File: src/rtl/imm_pkg.sv
// Shared opcode constants and immediate-class encoding for the
// immediate decode stage and its class decoder.
package imm_pkg;

    localparam logic [6:0] OP_LOAD   = 7'b0000011;
    localparam logic [6:0] OP_JALR   = 7'b1100111;
    localparam logic [6:0] OP_IMM    = 7'b0010011;
    localparam logic [6:0] OP_IMM_32 = 7'b0011011;
    localparam logic [6:0] OP_STORE  = 7'b0100011;
    localparam logic [6:0] OP_LUI    = 7'b0110111;
    localparam logic [6:0] OP_AUIPC  = 7'b0010111;

    localparam logic [2:0] F3_SLL = 3'b001;
    localparam logic [2:0] F3_SRX = 3'b101;

    localparam int IMM_CLASS_W = 2;

    typedef enum logic [IMM_CLASS_W-1:0] {
        IMM_I     = 2'b00,
        IMM_SHIFT = 2'b01,
        IMM_STORE = 2'b10,
        IMM_UPPER = 2'b11
    } imm_class_e;

endpackage

File: src/rtl/imm_class_dec.sv
// Combinational opcode-to-immediate decoder: selects the immediate class
// and builds the sign/zero-extended immediate for one instruction.
module imm_class_dec
    import imm_pkg::*;
#(
    parameter int DATA_WIDTH = 64,
    parameter int INST_WIDTH = 32
) (
    input  logic [INST_WIDTH-1:0] inst,
    output logic [DATA_WIDTH-1:0] imm,
    output imm_class_e            imm_class,
    output logic                  has_imm
);

    logic [6:0] opcode_s;
    logic [2:0] funct3_s;

    assign opcode_s = inst[6:0];
    assign funct3_s = inst[14:12];

    // Class select and immediate assembly; unknown opcodes leave all-zero defaults
    always_comb begin
        imm       = '0;
        imm_class = IMM_I;
        has_imm   = 1'b0;
        case (opcode_s)
            OP_LOAD, OP_JALR: begin
                imm       = {{(DATA_WIDTH-12){inst[31]}}, inst[31:20]};
                imm_class = IMM_I;
                has_imm   = 1'b1;
            end
            OP_IMM, OP_IMM_32: begin
                if ((funct3_s == F3_SLL) || (funct3_s == F3_SRX)) begin
                    imm       = {{(DATA_WIDTH-6){1'b0}}, inst[25:20]};
                    imm_class = IMM_SHIFT;
                end else begin
                    imm       = {{(DATA_WIDTH-12){inst[31]}}, inst[31:20]};
                    imm_class = IMM_I;
                end
                has_imm = 1'b1;
            end
            OP_STORE: begin
                imm       = {{(DATA_WIDTH-12){inst[31]}}, inst[31:25], inst[11:7]};
                imm_class = IMM_STORE;
                has_imm   = 1'b1;
            end
            OP_LUI, OP_AUIPC: begin
                imm       = {{(DATA_WIDTH-32){inst[31]}}, inst[31:12], 12'b0};
                imm_class = IMM_UPPER;
                has_imm   = 1'b1;
            end
            default: begin
                imm       = '0;
                imm_class = IMM_I;
                has_imm   = 1'b0;
            end
        endcase
    end

endmodule

File: src/rtl/imm_decode_stage.sv
// Immediate decode pipeline stage: decodes at enqueue into a 2-entry
// in-order FIFO and counts output backpressure cycles.
module imm_decode_stage
    import imm_pkg::*;
#(
    parameter int DATA_WIDTH     = 64,
    parameter int INST_WIDTH     = 32,
    parameter int IMM_TYPE_WIDTH = 2
) (
    input  logic                      clk,
    input  logic                      rst_n,
    input  logic                      flush,
    input  logic                      in_valid,
    output logic                      in_ready,
    input  logic [INST_WIDTH-1:0]     in_inst,
    input  logic [DATA_WIDTH-1:0]     in_pc,
    output logic                      out_valid,
    input  logic                      out_ready,
    output logic [INST_WIDTH-1:0]     out_inst,
    output logic [DATA_WIDTH-1:0]     out_pc,
    output logic [DATA_WIDTH-1:0]     out_imm,
    output logic [IMM_TYPE_WIDTH-1:0] out_imm_type,
    output logic                      out_has_imm,
    output logic [15:0]               out_stall_cnt
);

    logic [INST_WIDTH-1:0]     inst_mem_r [2];
    logic [DATA_WIDTH-1:0]     pc_mem_r   [2];
    logic [DATA_WIDTH-1:0]     imm_mem_r  [2];
    logic [IMM_TYPE_WIDTH-1:0] type_mem_r [2];
    logic                      has_mem_r  [2];

    logic [1:0]  count_r;
    logic [1:0]  count_next_s;
    logic        wr_ptr_r;
    logic        rd_ptr_r;
    logic        in_ready_r;
    logic        out_valid_r;
    logic [15:0] stall_cnt_r;
    logic        push_s;
    logic        pop_s;

    logic [DATA_WIDTH-1:0] dec_imm_s;
    imm_class_e            dec_class_s;
    logic                  dec_has_s;

    imm_class_dec #(
        .DATA_WIDTH (DATA_WIDTH),
        .INST_WIDTH (INST_WIDTH)
    ) u_dec (
        .inst      (in_inst),
        .imm       (dec_imm_s),
        .imm_class (dec_class_s),
        .has_imm   (dec_has_s)
    );

    // Handshakes and next occupancy; flush wins over any push or pop
    always_comb begin
        push_s       = in_valid && in_ready_r;
        pop_s        = out_valid_r && out_ready;
        count_next_s = count_r;
        if (flush) begin
            count_next_s = 2'd0;
        end else begin
            case ({push_s, pop_s})
                2'b10:   count_next_s = count_r + 2'd1;
                2'b01:   count_next_s = count_r - 2'd1;
                default: count_next_s = count_r;
            endcase
        end
    end

    // Occupancy, pointers, and the registered ready/valid flags
    always_ff @(posedge clk or negedge rst_n) begin
        if (!rst_n) begin
            count_r     <= 2'd0;
            wr_ptr_r    <= 1'b0;
            rd_ptr_r    <= 1'b0;
            in_ready_r  <= 1'b0;
            out_valid_r <= 1'b0;
        end else begin
            count_r     <= count_next_s;
            in_ready_r  <= (count_next_s != 2'd2);
            out_valid_r <= (count_next_s != 2'd0);
            if (flush) begin
                wr_ptr_r <= 1'b0;
                rd_ptr_r <= 1'b0;
            end else begin
                if (push_s) wr_ptr_r <= ~wr_ptr_r;
                if (pop_s)  rd_ptr_r <= ~rd_ptr_r;
            end
        end
    end

    // Entry storage, written with the decoded immediate at enqueue
    always_ff @(posedge clk or negedge rst_n) begin
        if (!rst_n) begin
            for (int i = 0; i < 2; i++) begin
                inst_mem_r[i] <= '0;
                pc_mem_r[i]   <= '0;
                imm_mem_r[i]  <= '0;
                type_mem_r[i] <= '0;
                has_mem_r[i]  <= 1'b0;
            end
        end else if (!flush && push_s) begin
            inst_mem_r[wr_ptr_r] <= in_inst;
            pc_mem_r[wr_ptr_r]   <= in_pc;
            imm_mem_r[wr_ptr_r]  <= dec_imm_s;
            type_mem_r[wr_ptr_r] <= IMM_TYPE_WIDTH'(dec_class_s);
            has_mem_r[wr_ptr_r]  <= dec_has_s;
        end
    end

    // Saturating backpressure counter; flush deliberately leaves it alone
    always_ff @(posedge clk or negedge rst_n) begin
        if (!rst_n) begin
            stall_cnt_r <= 16'd0;
        end else if (out_valid_r && !out_ready && (stall_cnt_r != 16'hFFFF)) begin
            stall_cnt_r <= stall_cnt_r + 16'd1;
        end
    end

    assign in_ready      = in_ready_r;
    assign out_valid     = out_valid_r;
    assign out_stall_cnt = stall_cnt_r;
    assign out_inst      = inst_mem_r[rd_ptr_r];
    assign out_pc        = pc_mem_r[rd_ptr_r];
    assign out_imm       = imm_mem_r[rd_ptr_r];
    assign out_imm_type  = type_mem_r[rd_ptr_r];
    assign out_has_imm   = has_mem_r[rd_ptr_r];

endmodule

File: config.mk
export PLATFORM = asap7
export DESIGN_NAME = imm_decode_stage
export DESIGN_NICKNAME = d
export VERILOG_FILES = /design/src/rtl/imm_pkg.sv /design/src/rtl/imm_class_dec.sv /design/src/rtl/imm_decode_stage.sv
export SDC_FILE = /design/constraint.sdc
export NUM_CORES = 1
export LEC_CHECK = 0
export BUFFER_PORTS_ARGS = -buffer_cell BUFx2_ASAP7_75t_R
export CAP_MARGIN = 30
export CORE_AREA = 1.5 1.5 26.3 16.6
export CORNER = TC
export DETAILED_ROUTE_END_ITERATION = 10
export DIE_AREA = 0 0 27.8 18.1
export MAX_ROUTING_LAYER = M5
export PLACE_DENSITY = 0.82
export SETUP_SLACK_MARGIN = 15.0
export SLEW_MARGIN = 10
export SYNTH_ARGS = -nofsm -noshare
export SYNTH_HDL_FRONTEND = slang
export SYNTH_SLANG_ARGS = --single-unit
File: constraint.sdc
# times in ps, capacitances in fF
create_clock -name clk -period 428 [get_ports clk]
set_clock_uncertainty 5 [all_clocks]
set_input_delay 128.4 -clock clk [delete_from_list [all_inputs] [get_ports clk]]
set_output_delay 128.4 -clock clk [all_outputs]
set_load 3 [all_outputs]
# --- After elaboration in Yosys (flattened, before gate mapping) ---
# Index checks and enable logic that the tools add are counted.
# Widths: inputs -> output; s select.
classes:
  add_sub_neg: 3
  n_lt_le_gt_ge: 3
  eq_ne: 13
  n_mux: 39
  n_bitwise: 4
  n_reduce_logical: 16
op_table:
  columns: ["cell", "count"]
  rows:
  - ["$mux 64", 8]
  - ["$bwmux 128", 2]
  - ["$pmux 64 s4", 1]
  - ["$mux 32", 4]
  - ["$bwmux 64", 1]
  - ["$demux 64 s1", 1]
  - ["$demux 32 s1", 1]
  - ["$eq 7x5->1 const B", 3]
  - ["$add 16x1->16 const B", 1]
  - ["$ne 16x16->1 const B", 1]
  - ["$eq 7x6->1 const B", 2]
  - ["$mux 1", 10]
  - ["$mux 2", 5]
  - ["$eq 7x2->1 const B", 1]
  - ["$eq 7x7->1 const B", 1]
  - ["$reduce_or 7->1", 1]
  - ["$logic_and 1x1->1", 6]
  - ["$pmux 2 s3", 1]
  - ["$reduce_bool 2->1", 3]
  - ["$reduce_or 2->1", 3]
  - ["$bwmux 4", 1]
  - ["$ge 2x2->1 const B", 2]
  - ["$not 1->2", 2]
  - ["$pmux 2 s2", 1]
  - ["14 further kinds", 16]
totals:
  regBits: 348
  in_bits: 101
  output_inout_bits: 181

# --- Longest topological paths before layout ---
# Gate-level depths: netlist of run 1.
logic_depth:
  depth_word: 6
  depth_mapped: 7

# --- Cells and area by module ---
# From an unflattened synthesis of run 1, not the netlist that was laid out.
unflattened:
  hier_cells: 1777
  hier_area_um2: 251.767
modules_own_cells:
  columns: ["module", "instances", "cells_per_inst", "area_each_um2"]
  rows:
  - ["imm_decode_stage", 1, 1687, 243.457]
  - ["imm_class_dec", 1, 90, 8.311]

# --- Least setup slack after synthesis of run 1 ---
# OpenSTA, ideal clock, no wires.
synth_timing:
  kind: "reg2out"
  from: "register rd_ptr_r"
  to: "output out_imm[32]"
  arrival_ps: 249.4
  required_ps: 294.6
  setup_slack_ps: 45.2
  path_stages_with_launch: 6
  path_cell_list: "DFFASRHQNx1 -> BUFx2 -> BUFx2 -> NAND2x1 -> OA21x2 -> BUFx2"
synth_via:
  elab_chain_len: 4
synth_lines:
  columns: ["item", "line", "text"]
  rows:
  - ["from (decl)", "imm_decode_stage.sv:36", "logic rd_ptr_r;"]
  - ["from (signal assigned)", "imm_decode_stage.sv:90", "if (pop_s) rd_ptr_r <= ~rd_ptr_r;"]
  - ["$not 1->2 (not written as such)", "imm_decode_stage.sv:128", "assign out_imm = imm_mem_r[rd_ptr_r];"]
  - ["$mux 64 (not written as such) (3 in a row)", "imm_decode_stage.sv:128", null]
  - ["to (decl)", "imm_decode_stage.sv:21", "output logic [DATA_WIDTH-1:0] out_imm,"]
# Every way passes these cells. The select of a mux whose other input is x is not followed.

# --- Worst setup path in the final report of run 1 ---
layout_timing:
  from: "register rd_ptr_r"
  to: "output out_imm[23]"
# Same word-level chain as after synthesis.

==> metrics.md, run 1 <==
| Metric | Value |
|---|---|
| Maxcap violations | `0` |
| # DRC | `0` |
| Max-slew violation count | `0` |
| Hold Vio Cnt, Final | `0` |
| Seq/Total Area, Yosys | `between 50% and 60%` |
| Status | `complete, but fails checks` |
| IO Count | `282` |
| Global-route wire length before repair | `around 7400 um` |
| Largest net degree at the start of global routing | `87` |
| Worst slew margin | `27.45%` |
| Clock tree root driver cell | `BUFx8` |
| Reg2reg end | `pc_mem_r[60]` |
| CTS tree | `done` |
| Top_reg_cell synth | `DFFASRHQNx1` |
| Layout area overhead | `27.73%` |
| Syn Std Cell Area | `slightly above 200 um^2` |
| Total wire length | `just over 5000 um` |
| I/O Buffers | `approximately 280` |
| Synth area leader | `DFFASRHQNx1` |
| Violated checks | `negative setup slack` |
| Gr ovfl total | `0` |
| Synth Instances | `about 1500` |
| PwrDens | `roughly 16000 nW/um^2` |
| Worst Setup SP | `rd_ptr_r` |
| Crit share post-route | `103.6%` |
| Required @ worst endpoint | `295 ps` |
| Largest family of logic cells by synthesized area | `compound AO/OA/AOI/OAI gates` |
| Critical Path End Type | `primary output` |
| Avg Cell Area, Syn | `roughly 0.14 um^2` |
| Final WS setup | `-15.56 ps` |
| Startpoint class of the critical path | `flip-flop` |
| Placer congestion estimate | `~0.63` |
| Die Wd | `27.80 um` |
| Seq cells post-synth | `284` |
| Final setup fails | `103` |
| # hold bufs at CTS | `0` |
| Post-synth top area share | `51.86%` |
| HP Class | `input port to async pin` |
| Worst hold slack | `roughly 43 ps` |
| CTS Buf Count | `16` |
| Worst Path Max Fanout | `19` |
| FMAX | `around 2300 MHz` |
| Vias in the first global route | `between 10000 and 15000` |
| Critical path class | `flip-flop to primary output` |
| GRT Overall Usage | `between 10% and 20%` |
| Fillers | `1644` |
| Sequential fraction of design power | `around a third` |
| Avg WL per Cell | `approximately 2.4 um` |
| R2R depth | `6` |
| Highest ir drop seen on vdd | `around 0.0054 V` |
| Initial core utilization | `between 50 and 60%` |
| R2R Setup Slk | `101 ps` |
| Hpwl dp | `about 3300 um` |
| Most frequent cells in the layout | `DFFASRHQNx1 (284), TIEHIx1 (284), OA21x2 (195)` |
| TritonRoute pass-1 iters | `5` |
| # clock sinks | `284` |
| Antenna Cells | `0` |
| Static leakage | `203.8 nW` |
| 1st-iter DRT viols | `roughly 420` |
| Nets | `between 2000 and 2500` |
| CP arrival | `approximately 310 ps` |
| Clk network pwr share | `roughly 12%` |
| Pre-CTS WS | `~43 ps` |
| Startpoint of the worst-slack reg-to-reg timing path | `in_ready` |
| Routed vias | `between 15000 and 20000` |
| RSZ-0062 raised after global routing | `true` |
| Simple-gate area share of the yosys netlist | `18.30%` |
| Top post-synthesis cells by area | `DFFASRHQNx1 (52%), OA21x2 (9.4%), AO21x1 (8.2%), NAND2x1 (6.8%), AND2x2 (4.6%)` |
| Slew @ Worst Pin | `~230 ps` |
| Adder-cell share of the synthesized area | `0%` |
| Vias per cell | `7.180` |
| Switching power | `around 1.6 mW` |
| H-Tree Depth | `1` |
| Logic pwr share | `53.5%` |
| Row count | `55` |
| Internal power | `about 2.8 mW` |
| Sw Ratio | `a little over a third` |
| Share of cells above drive strength 1 | `approximately two fifths` |
| Ys async rst share | `between 90% and 100%` |
| Yosys warning count | `1` |
| Fin util | `between 70% and 80%` |
| Later-pin clock latency in the skew report | `approximately 85 ps` |
| Die Y | `roughly 18 um` |
| Core Box Area | `between 300 and 400 um^2` |
| Clock slew at reported path FFs | `~17 ps` |
| Compound-gate portion of the synthesized area | `roughly a fifth` |
| Deepest clock path buffer count | `3` |
| Critical Path Sink | `out_imm[23]` |
| Distinct cells, synth | `29` |
| Tmin final | `443.6 ps` |
| TNS Setup | `-808.2 ps` |
| XOR/XNOR Fraction of Synth Area | `about 1.2%` |
| Antenna-violating nets left | `0` |
| Die area | `around 500 um^2` |
-- cell usage after synthesis (3+ instances only) --
cell type,instances
OR3x1,13
OAI21x1,8
XNOR2x1,3
NOR2x1,99
AO22x1,36
NAND2x1,162
INVx1,163
OA21x2,191
XNOR2x2,11
AND2x2,110
OR2x2,30
OR4x1,5
BUFx2,126
DFFASRHQNx1,284
AO21x1,194
-- cells by family after synthesis --
kind of cell | Yosys count
and+or+nand+nor | 430
buffers and inverters | 290
other | 1
AOI/OAI and AO/OA | 436
xor gates and xnor gates | 15
DFF | 284
-- sequential cells by signal (all words and copies together) (netlist names) --
signal         flops
out_stall_cnt     16
inst_mem_r        64
rd_ptr_r           1
type_mem_r         4
imm_mem_r         64
in_ready           1
wr_ptr_r           1
pc_mem_r         128
has_mem_r          2
out_valid          1
count_r            2
-- how the worst min path moves through the flow --
stage	end	startpoint	cells after the start	slack (ps)
2_1_floorplan	inst_mem_r[31]	inst_mem_r[31]	1	50
6_report	inst_mem_r[10]	rst_n	1	43
3_5_place_dp	inst_mem_r[31]	inst_mem_r[31]	1	52
5_1_grt	inst_mem_r[10]	rst_n	1	41
4_1_cts	inst_mem_r[10]	rst_n	1	48
3_3_place_gp	imm_mem_r[62]	imm_mem_r[62]	1	52
-- critical path, cell delays in order, from the launching register on --
cell and delay [ps]:
DFFASRHQNx1 65, BUFx3 30, BUFx12f 21, BUFx16f 25, NAND2x2 19, OA21x2 26, BUFx6f 18
-- power by group through the flow --
| stage | Combinational, mW | Sequential, mW | Clock [mW] |
|---|---|---|---|
| 3_5_place_dp | 1.85 | 1.46 | 0 |
| 4_1_cts | 2.05 | 1.45 | 0.542 |
| 6_report | 2.32 | 1.48 | 0.539 |
| 2_1_floorplan | 1.43 | 1.43 | 0 |
| 5_1_grt | 2.41 | 1.49 | 0.564 |
| 3_3_place_gp | 1.83 | 1.45 | 0 |
-- area by class of cell --
cell class | count | area [um^2] | share of cell area, %
Timing Repair Buffer | 345 | 39.98 | 15.08
Tie cell | 284 | 12.42 | 4.685
Sequential cell | 284 | 107.7 | 40.61
Clock inverter | 6 | 0.5540 | 0.2090
Tap cell | 110 | 3.208 | 1.210
Inverter | 164 | 7.188 | 2.711
Multi-Input combinational cell | 885 | 88.87 | 33.52
Clock buffer | 19 | 5.263 | 1.985
-- per-layer routing --
layer / part of all wire [%] / vias up / global-route usage, % / routed length (um)
M1: - / 5372 / - / -
M2: 33 / 8110 / 26.96 / 1638
M3: 47 / 1317 / 21.79 / 2362
M4: 15 / 257 / 3.317 / 732
M5: 6.0 / 0 / 3.588 / 301
M6: 0 / 0 / - / 0
M7: 0 / - / - / 0
-- repair_timing --
| item | CTS | global route |
|---|---|---|
| resized for setup | 149 | 194 |
| setup endpoints to repair | 163 | 163 |
| setup buffers | 7 | 4 |
| gates cloned | 9 | 15 |
| pin swaps | 13 | 48 |
-- through the flow --
stage / power (mW) / area, um^2 / cells
floorplan: 2.861 / 220.0 / 1739
global placement: 3.280 / 239.4 / 2037
detailed placement: 3.306 / 239.4 / 2037
CTS: 4.050 / 253.6 / 2078
global route: 4.465 / 265.1 / 2097
finish: 4.335 / 265.1 / 2097
(Power assumes the default switching activity.)
==> inputs of run 2 (changes only) <==
- CELL_PAD_IN_SITES_DETAIL_PLACEMENT: unset -> 0
- CELL_PAD_IN_SITES_GLOBAL_PLACEMENT: unset -> 2
- CORE_AREA: 1.5 1.5 26.3 16.6 -> 1 1 31.3 19.5
- DIE_AREA: 0 0 27.8 18.1 -> 0 0 32.3 20.5
- MAX_ROUTING_LAYER: M5 -> unset
- PLACE_DENSITY: 0.82 -> unset
- PLACE_DENSITY_LB_ADDON: unset -> 0.1
==> metrics.md, run 2 (same netlist as run 1, synthesis figures left out) <==
| Metric | Value |
|---|---|
| Status | `complete, but fails checks (unchanged)` |
| Violated checks | `negative setup slack (unchanged)` |
| Avg WL per Cell | `2.467 um (was 2.401 um)` |
| Final setup fails | `118 (was 103)` |
| Tmin final | `438.9 ps (was 443.6 ps)` |
| Clock slew at reported path FFs | `18 ps (was 17 ps)` |
| Max reg flops | `128 (unchanged)` |
| # DRC | `0 (unchanged)` |
| # clock sinks | `284 (unchanged)` |
| R2R depth | `5 (was 6)` |
| Required @ worst endpoint | `295 ps (about the same)` |
| Final WS setup | `-10.94 ps (was -15.56 ps)` |
| Deepest clock path buffer count | `3 (unchanged)` |
| Antenna-violating nets left | `0 (unchanged)` |
| Largest regs | `pc_mem_r: 128 flops, imm_mem_r: 64 flops, inst_mem_r: 64 flops (unchanged)` |
| Post-Layout Inst Area | `263.7 um^2 (was 265.1 um^2)` |
| Worst Path Max Fanout | `8 (was 19)` |
| WL M3 | `2273 um (was 2362 um)` |
| Critical path class | `flip-flop to primary output (unchanged)` |
| Routed vias | `14868 (was 15056)` |
| Crit share post-route | `102.6% (was 103.6%)` |
| Max-slew violation count | `0 (unchanged)` |
| M2 wire length | `2300 um (was 1638 um)` |
| Worst slew margin | `42.65% (was 27.45%)` |
| M4 routed WL | `462 um (was 732 um)` |
| Slew @ Worst Pin | `183.5 ps (was 232.2 ps)` |
| Largest net degree at the start of global routing | `79 (was 87)` |
| Power, Total | `4.244 mW (was 4.335 mW)` |
| Startpoint of the worst-slack reg-to-reg timing path | `out_stall_cnt[1] (was in_ready)` |
| Die area | `662.2 um^2 (was 503.2 um^2)` |
| Static leakage | `199.4 nW (was 203.8 nW)` |
| Vias per cell | `6.899 (was 7.180)` |
| Fillers | `2901 (was 1644)` |
| Layout area overhead | `27.01% (was 27.73%)` |
| Worst hold slack | `40.24 ps (was 42.70 ps)` |
| Startpoint class of the critical path | `flip-flop (unchanged)` |
| Nets | `2076 (was 2081)` |
| Vias in the first global route | `13594 (was 13637)` |
| Maxcap violations | `0 (unchanged)` |
| Global-route wire length before repair | `7835 um (was 7351 um)` |
| Antenna Cells | `0 (unchanged)` |
| Reg2reg end | `out_stall_cnt[10] (was pc_mem_r[60])` |
| Total wire length | `5317 um (was 5035 um)` |
| Placer congestion estimate | `0.5451 (was 0.6280)` |
| Hold Vio Cnt, Final | `0 (unchanged)` |
| Most frequent cells in the layout | `DFFASRHQNx1 (284), TIEHIx1 (284), OA21x2 (195) (unchanged)` |
| H-Tree Depth | `1 (unchanged)` |
| Highest ir drop seen on vdd | `0.003739 V (was 0.005423 V)` |
| PwrDens | `16100 nW/um^2 (was 16350 nW/um^2)` |
| Later-pin clock latency in the skew report | `86 ps (was 85 ps)` |
| Initial core utilization | `37.39% (was 56.40%)` |
| Placed Area | `241.1 um^2 (was 239.4 um^2)` |
| Share of cells above drive strength 1 | `39.26% (was 40.56%)` |
| HP Class | `input port to async pin (unchanged)` |
| CP arrival | `306 ps (was 310 ps)` |
| Hpwl dp | `3325 um (was 3280 um)` |
| R2R Setup Slk | `121 ps (was 101 ps)` |
| CTS tree | `done (unchanged)` |
| # hold bufs at CTS | `0 (unchanged)` |
| CTS Buf Count | `17 (was 16)` |
| Die Y | `20.50 um (was 18.10 um)` |
| Row count | `68 (was 55)` |
| IO Count | `282 (unchanged)` |
| TritonRoute pass-1 iters | `4 (was 5)` |
| FMAX | `2278 MHz (was 2254 MHz)` |
| Most flop-heavy register | `pc_mem_r (unchanged)` |
| Core Box Area | `555.2 um^2 (was 368.1 um^2)` |
| RSZ-0062 raised after global routing | `true (unchanged)` |
| Clock tree root driver cell | `BUFx8 (unchanged)` |
| Gr ovfl total | `0 (unchanged)` |
| Critical Path End Type | `primary output (unchanged)` |
| I/O Buffers | `281 (unchanged)` |
| 1st-iter DRT viols | `203 (was 421)` |
| GRT Overall Usage | `9.451% (was 14.71%)` |
| Die Wd | `32.30 um (was 27.80 um)` |
[run 2: changes by cell type in the layout (fill, tap and decap cells not counted), sizes merged]
cell and delta:
INV -2, BUF -1
[run 2: worst max-delay path by stage]
stage	end	cells past startpoint	start	slack (ps)
2_1_floorplan	out_imm[32]	5	rd_ptr_r	45
6_report	out_inst[5]	7	rd_ptr_r	-11
5_1_grt	out_imm[10]	7	rd_ptr_r	-20
3_5_place_dp	out_imm[46]	4	rd_ptr_r	55
4_1_cts	out_inst[4]	6	rd_ptr_r	-10
3_3_place_gp	out_imm[59]	4	rd_ptr_r	60
[run 2: cell type report]
| type | instances | area (um^2) | share of cell area, % |
|---|---|---|---|
| clock inverter | 4 | 0.3353 | 0.1272 |
| timing repair buffer | 339 | 37.21 | 14.11 |
| inverter | 164 | 7.188 | 2.726 |
| tap | 171 | 4.986 | 1.891 |
| tie | 284 | 12.42 | 4.712 |
| sequential | 284 | 107.7 | 40.83 |
| multi-input combinational | 885 | 87.47 | 33.17 |
| clock buffer | 24 | 6.386 | 2.422 |
[run 2: report_power, final]
part,switching (mW),internal (mW)
Sequential,0.228,1.23
Clock,0.284,0.317
Combinational,1.01,1.17
Total,1.52,2.72
[run 2: per-layer routing]
metal	GRT usage [%]	vias to the layer above	share of wire [%]
M4	2.632	225	8.7
M7	0	-	0
M5	2.711	0	5.3
M3	17.00	779	43
M6	0	0	0
M1	-	5366	-
M2	24.36	8498	43
[run 2: stage by stage]
step                setup slack (ps)  std cells  setup TNS, ps  util [%]
finish                        -10.94       2155         -620.6     47.49
global route                  -20.41       2155          -2183     47.49
CTS                           -10.29       2151         -647.5     47.17
detailed placement             55.26       2098              0     43.42
global placement               60.28       2098              0     43.42
floorplan                      45.21       1739              0         -
[run 2: worst max-delay path, cell delays in order, from the launching register on]
cell	delay, ps
DFFASRHQNx1	57
BUFx3	28
BUFx6f	24
BUFx6f	20
BUFx16f	24
NAND2x2	13
OA21x2	26
BUFx6f	18
[run 2: repair_timing]
action / CTS / global route
endpoints found under the setup margin: 159 / 163
resized for setup: 249 / 29
setup buffers: 8 / 1
gates cloned: 17 / 3
pin swaps: 51 / 6
